[src/rtl/instruction_fetch.sv]
// ----------------------------------------------------------------------------
// instruction_fetch
//   Fetch stage feeding the decoder. Owns the PC, issues one word read at a
//   time to instruction memory (req/ack) and presents each returned word to
//   decode (valid/ready). Execute can redirect the PC at any time; stale
//   in-flight data is dropped and a misaligned target parks the stage in a
//   sticky fault until reset.
//
// Ports
//   clk, rst_n          clock, asynchronous active-low reset
//   mem_req/mem_addr    read request to imem, held until mem_ack
//   mem_ack/mem_rdata   imem response, data valid with ack
//   redirect/_pc        one-cycle PC redirect from execute
//   instr_valid/_ready  handshake to decode
//   instruction/instr_pc fetched word and its address (NOP_WORD when empty)
//   fetch_fault         sticky misaligned-redirect flag
// ----------------------------------------------------------------------------
module instruction_fetch #(
    parameter logic [31:0] RESET_PC = 32'h0000_0000,
    parameter logic [31:0] NOP_WORD = 32'h0000_0013
) (
    input  logic        clk,
    input  logic        rst_n,
    output logic        mem_req,
    output logic [31:0] mem_addr,
    input  logic        mem_ack,
    input  logic [31:0] mem_rdata,
    input  logic        redirect,
    input  logic [31:0] redirect_pc,
    output logic        instr_valid,
    input  logic        instr_ready,
    output logic [31:0] instruction,
    output logic [31:0] instr_pc,
    output logic        fetch_fault
);

    typedef enum logic [2:0] {
        S_IDLE    = 3'd0,
        S_FETCH   = 3'd1,
        S_HOLD    = 3'd2,
        S_DISCARD = 3'd3,
        S_FAULT   = 3'd4
    } state_t;

    state_t      state_q, state_d;
    logic [31:0] pc_q, pc_d;
    logic        mem_req_q, mem_req_d;
    logic [31:0] mem_addr_q, mem_addr_d;
    logic        valid_q, valid_d;
    logic [31:0] instr_q, instr_d;
    logic [31:0] ipc_q, ipc_d;
    logic        fault_q, fault_d;

    logic misalign;
    assign misalign = redirect && (redirect_pc[1:0] != 2'b00);

    // State and datapath registers
    always_ff @(posedge clk or negedge rst_n) begin
        if (!rst_n) begin
            state_q    <= S_IDLE;
            pc_q       <= RESET_PC;
            mem_req_q  <= 1'b0;
            mem_addr_q <= RESET_PC;
            valid_q    <= 1'b0;
            instr_q    <= NOP_WORD;
            ipc_q      <= 32'h0;
            fault_q    <= 1'b0;
        end else begin
            state_q    <= state_d;
            pc_q       <= pc_d;
            mem_req_q  <= mem_req_d;
            mem_addr_q <= mem_addr_d;
            valid_q    <= valid_d;
            instr_q    <= instr_d;
            ipc_q      <= ipc_d;
            fault_q    <= fault_d;
        end
    end

    // Next-state logic; redirect outranks every other event
    always_comb begin
        state_d = state_q;
        unique case (state_q)
            S_IDLE:    state_d = S_FETCH;
            S_FETCH: begin
                if (misalign)      state_d = S_FAULT;
                else if (redirect) state_d = mem_ack ? S_FETCH : S_DISCARD;
                else if (mem_ack)  state_d = S_HOLD;
            end
            S_HOLD: begin
                if (misalign)                     state_d = S_FAULT;
                else if (redirect || instr_ready) state_d = S_FETCH;
            end
            S_DISCARD: begin
                if (misalign)     state_d = S_FAULT;
                else if (mem_ack) state_d = S_FETCH;
            end
            S_FAULT:   state_d = S_FAULT;
            default:   state_d = S_IDLE;
        endcase
    end

    // Registered-output next values
    always_comb begin
        pc_d       = pc_q;
        mem_req_d  = mem_req_q;
        mem_addr_d = mem_addr_q;
        valid_d    = valid_q;
        instr_d    = instr_q;
        ipc_d      = ipc_q;
        fault_d    = fault_q;
        unique case (state_q)
            S_IDLE: begin
                pc_d       = redirect ? redirect_pc : pc_q;
                mem_req_d  = 1'b1;
                mem_addr_d = pc_d;
            end
            S_FETCH: begin
                if (misalign) begin
                    // outstanding request must still complete; only then drop req
                    fault_d   = 1'b1;
                    valid_d   = 1'b0;
                    mem_req_d = !mem_ack;
                end else if (redirect) begin
                    pc_d = redirect_pc;
                    if (mem_ack) mem_addr_d = redirect_pc;
                end else if (mem_ack) begin
                    instr_d   = mem_rdata;
                    ipc_d     = mem_addr_q;
                    valid_d   = 1'b1;
                    pc_d      = pc_q + 32'd4;
                    mem_req_d = 1'b0;
                end
            end
            S_HOLD: begin
                if (misalign) begin
                    fault_d = 1'b1;
                    valid_d = 1'b0;
                    instr_d = NOP_WORD;
                end else if (redirect) begin
                    // the held word is treated as consumed; decode ignores it
                    valid_d    = 1'b0;
                    instr_d    = NOP_WORD;
                    pc_d       = redirect_pc;
                    mem_req_d  = 1'b1;
                    mem_addr_d = redirect_pc;
                end else if (instr_ready) begin
                    valid_d    = 1'b0;
                    instr_d    = NOP_WORD;
                    mem_req_d  = 1'b1;
                    mem_addr_d = pc_q;
                end
            end
            S_DISCARD: begin
                if (misalign) begin
                    fault_d   = 1'b1;
                    valid_d   = 1'b0;
                    mem_req_d = !mem_ack;
                end else begin
                    if (redirect) pc_d = redirect_pc;
                    if (mem_ack) mem_addr_d = redirect ? redirect_pc : pc_q;
                end
            end
            S_FAULT: begin
                // an outstanding request drains here, then req stays low
                mem_req_d = mem_req_q && !mem_ack;
                valid_d   = 1'b0;
            end
            default: ;
        endcase
    end

    assign mem_req     = mem_req_q;
    assign mem_addr    = mem_addr_q;
    assign instr_valid = valid_q;
    assign instruction = instr_q;
    assign instr_pc    = ipc_q;
    assign fetch_fault = fault_q;

endmodule

[config.mk]
export PLATFORM = asap7
export DESIGN_NAME = instruction_fetch
export DESIGN_NICKNAME = d
export VERILOG_FILES = /design/src/rtl/instruction_fetch.sv
export SDC_FILE = /design/constraint.sdc
export NUM_CORES = 1
export LEC_CHECK = 0
export BUFFER_PORTS_ARGS = -buffer_cell BUFx4_ASAP7_75t_R
export CAP_MARGIN = 20
export CORE_UTILIZATION = 35
export CORNER = BC
export DETAILED_ROUTE_END_ITERATION = 6
export GPL_TIMING_DRIVEN = 0
export PLACE_DENSITY_LB_ADDON = 0.15
export SLEW_MARGIN = 30
export SYNTH_ARGS = -nofsm -noshare
export SYNTH_HDL_FRONTEND = slang
export SYNTH_SLANG_ARGS = --single-unit
[constraint.sdc]
# times in ps, capacitances in fF
create_clock -name clk -period 590 [get_ports clk]
set_clock_uncertainty 5 [all_clocks]
set_input_delay 118 -clock clk [delete_from_list [all_inputs] [get_ports clk]]
set_output_delay 118 -clock clk [all_outputs]
set_load 10 [all_outputs]
# Word-level counts from Yosys, hierarchy flattened
# Index checks and enable logic that the tools add are counted.
# word_totals
register_bits,134
latchBits,0
mem_bits_rw,0
romBits,0
inputBits,69
output_inout_bits,99
wordCells,100
n_memories,0
# op_classes
n_addsub,1
n_mul,0
div_mod_pow,0
n_lt_le_gt_ge,0
n_eq_ne,21
shift,0
mux,47
bitwise,2
reduce_logical,21
# op_table
operator,n
32-bit 2-to-1 mux,19
32-bit case mux with 4 select lines,1
32-bit case mux with 3 select lines,1
32-bit case mux with 2 select lines,1
"32-bit by 3-bit adder with 32-bit output, second input constant",1
3-bit 2-to-1 mux,7
"2-bit inequality test, second input constant",9
"3-bit inequality test, second input constant",6
3-bit case mux with 5 select lines,1
1-bit 2-to-1 mux,14
5-bit AND reduction,2
"4-bit inequality test, second input constant",2
4-bit AND reduction,2
8-bit AND reduction,1
4-bit nonzero test,2
"3-bit by 2-bit equality test with 1-bit output, second input constant",2
6-bit AND reduction,1
1-bit case mux with 5 select lines,1
5-bit nonzero test,1
1-bit case mux with 4 select lines,1
2-bit nonzero test,2
"3-bit by 1-bit equality test with 1-bit output, second input constant",1
"3-bit equality test, second input constant",1
3-bit zero test,1
10 further kinds,12

# Depth between registers and ports, before layout
# logic_depth
ltp_word,5
ltp_mapped,7
ltp_nobuf,5

# Least setup slack after synthesis
# OpenSTA, ideal clock, no wires.
# synth_timing
path_kind,input to register
from,input port redirect
to,register mem_addr_q[10] (netlist: mem_addr[10])
setup_ps,15.2
t_arrival_ps,270.2
t_required_ps,569.8
slack_ps,299.6
path_stages,7
cell_sequence,BUFx2 -> OAI21x1 -> OA211x2 -> OA21x2 -> BUFx2 -> OA211x2 -> AOI21x1
# synth_between
elab_chain_cells,4
# synth_lines
item,line,source
from (decl),28,"input logic redirect,"
32-bit 2-to-1 mux,n/a,
32-bit 2-to-1 mux,161,if (mem_ack) mem_addr_d = redirect ? redirect_pc : pc_q;
32-bit 2-to-1 mux,155,if (misalign) begin
32-bit case mux with 4 select lines,112,unique case (state_q)
to (signal assigned),72,mem_addr_q <= mem_addr_d;
to (decl),48,"logic [31:0] mem_addr_q, mem_addr_d;"
# Parallel ways exist; a longest one is shown, timed or not. The select of a mux whose other input is x is not followed.
# A chain may end at the register's enable or synchronous reset.

# Worst setup path in the final report
# layout_timing
from,input port redirect
to,register pc_q[29]
# layout_between
elab_chain_cells,3
# layout_lines
item,line,source
32-bit 2-to-1 mux (tied with other cells),124,end else if (redirect) begin
32-bit 2-to-1 mux (tied with other cells),119,if (misalign) begin
32-bit case mux with 3 select lines or 4-bit AND reduction (tied branches),n/a,
to (signal assigned),70,pc_q <= pc_d;
to (decl),46,"logic [31:0] pc_q, pc_d;"
# Parallel ways exist; a longest one is shown, timed or not. The select of a mux whose other input is x is not followed.

==> flow_metrics.tcl <==
set metrics [dict create \
    holdWs_ps 33.0 \
    place_ws_ps 256 \
    syn_area_per_cell_sq_um 0.139 \
    ys_seq_area_share_pct 46.7 \
    cp_max_fo 10 \
    insertion_delay_ps 64 \
    die_w_microns 19.6 \
    slew_violations 0 \
    final.min_clock_period_ps 280 \
    drv_cap 0 \
    postLayoutCoreUtil_pct 46.7 \
    start_kind "primary input" \
    routed_wl_mm 2.93 \
    postCtsHoldBufs 0 \
    startpoint "redirect" \
    worstHoldStart "fetch_fault" \
    cts-htree-levels 4 \
    reg2reg_to "pc_q[20]" \
    final_cell_mix "BUFx4, DFFASRHQNx1, TIEHIx1" \
    tns_ps 0 \
    numPortBuffers 166 \
    place_hpwl_mm 2.20 \
    slew-limit-headroom_pct 63.1 \
    grt_max_degree 53 \
    worst_slew_pin_slew_ps 118 \
    grt_pass1_vias 7511 \
    ys_ff_latch 134 \
    drc 0 \
    power_mw 2.58 \
    diodes 0 \
    syn_inst 780 \
    start_util_pct 35.8 \
    first_pass_iters 4 \
    cts_setup_buffers 0 \
    fin_area_sq_um 142 \
    ctsResizeCount 0 \
    die_area_sq_um 385 \
    path_class "in2reg" \
    route.m4.wl_microns 259 \
    fp.coreArea_sq_um 303 \
    leakagePower_nw 70.3 \
    overflow 0 \
    rr_worst_depth 6 \
    boundaryPins 168 \
    stdcell_count 1241 \
    clockBufferDepth 2 \
    status "finished, final reports clean" \
    crit_required_ps 628 \
    ff2ff_setup_slack_ps 323 \
    setup_violations 0 \
    ys_types 35 \
    area_growth_pct 30.3 \
    grt_pass1_wl_mm 4.32 \
    cp-endpoint "pc_q[29]" \
    grt_use_total_pct 9.11 \
    routedLengthm2_mm 1.19 \
    routabilityCongestion 0.597 \
    die_h_microns 19.6 \
    synthesis.area_sq_um 109 \
    p_per_area_nw_per_um2 18200 \
    clock.fmax_mhz 3570 \
    end_kind "flip-flop" \
    cts_tree "built" \
    numPlacedInstances 1209 \
    post_route_cells_drive_above_1_share_pct 34.1 \
    r2r-start "pc_q[4]" \
    yosysWarnings 1 \
    arrival_ps 318 \
    avgViaCountPerCell 7.03 \
    clk_pin_slew_ps 13 \
    vias 8720 \
    wl_m3_mm 1.35 \
    numCtsBuffers 17 \
    antenna_left 0 \
    nNetsFinal 1169 \
    hp-class "reg2reg" \
    final_common_cell "BUFx4" \
    wl_per_cell_microns 2.36 \
    rsz0062_at_grt "no" \
    drtIter0Drc 159 \
    timing_hold_violations_final 0 \
    irDropWorstVdd_mv 3.69 \
    fin_ws_ps 310 \
    cts_sinks 134 \
    dpl_cell_area_sq_um 136 \
    cts_root_buffer "BUFx4" \
    period_share_pct 47.4 \
    fillers 1644 \
    rows 64 \
]
## cell families (layout without fill, tap and decap cells)
| group | after synthesis | count (layout) | share of synthesized area (%) |
|---|---|---|---|
| AO/OA/AOI/OAI | 248 | 248 | 25.5 |
| buffers and inverters | 178 | 378 | 8.85 |
| flip-flops | 134 | 134 | 46.7 |
| other | 1 | 134 | 0.0402 |
| AND/OR/NAND/NOR | 219 | 219 | 18.8 |
## synth_stat cells, drive strengths merged
master | n | area share (%)
AND3 | 37 | 3.0
NAND3 | 2 | 0.30
AND4 | 4 | 0.38
AND5 | 5 | 0.54
AO32 | 11 | 1.2
AOI221 | 1 | 0.19
OAI22 | 11 | 1.5
AO221 | 3 | 0.40
INV | 119 | 4.8
OAI21 | 7 | 0.75
BUF | 59 | 4.1
OA31 | 3 | 0.60
NAND2 | 94 | 7.6
OR2 | 4 | 0.35
AO21 | 54 | 4.3
OR4 | 20 | 1.9
AOI22 | 3 | 0.40
OR3 | 22 | 1.8
AO31 | 1 | 0.21
AND2 | 10 | 0.80
AO22 | 5 | 0.60
OR5 | 11 | 1.2
DFFASRHQN | 134 | 47
NOR3 | 4 | 0.59
TIEHI | 1 | 0.040
AOI21 | 49 | 5.3
OA21 | 56 | 5.3
NOR2 | 6 | 0.48
AO211 | 1 | 0.21
OA211 | 43 | 4.6
## power breakdown
part	internal, mW	switching [mW]
combinational	0.559	0.939
sequential	0.598	0.134
clock	0.185	0.163
total	1.34	1.24
## worst max-delay path: stages
cell     delay, ps
BUFx4           17
BUFx2           25
OAI21x1         18
OA31x2          29
OAI21x1         20
BUFx2           35
BUFx3           32
OAI22x1         16
## flip-flops by register name (all words and copies together), names as in the netlist
signal / flops
pc_q: 32
mem_req: 1
instr_pc: 32
mem_addr: 32
instruction: 32
fetch_fault: 1
state_q: 3
instr_valid: 1
## per-layer routing
layer / vias to the layer above / track usage (%) / part of all wire [%]
M4: 130 / 2.70 / 8.9
M6: 0 / 0 / 0
M7: - / 0 / 0
M2: 4856 / 22.1 / 41
M3: 550 / 17.0 / 46
M1: 3184 / - / -
M5: 0 / 3.05 / 4.4
## how the worst min path moves through the flow
stage	endpoint	slack, ps	cells after the start
CTS	fetch_fault	33	1
floorplan	fetch_fault	31	1
detailed placement	fetch_fault	32	1
finish	fetch_fault	33	1
global placement	fetch_fault	33	1
global route	fetch_fault	34	1
## final cells by class
class	instances	area [sq um]	share of cell area [%]
multi-input cells	467	48.2	34.1
clock buffers	18	3.54	2.50
tie cells	134	5.86	4.14
repair buffers	168	17.6	12.4
flip-flops and latches	134	50.8	35.9
inverters	119	5.21	3.68
well taps	128	3.73	2.64
plain buffers	59	4.42	3.12
clock inverters	14	2.22	1.57
Note: power is estimated with default switching activity, not from simulation.
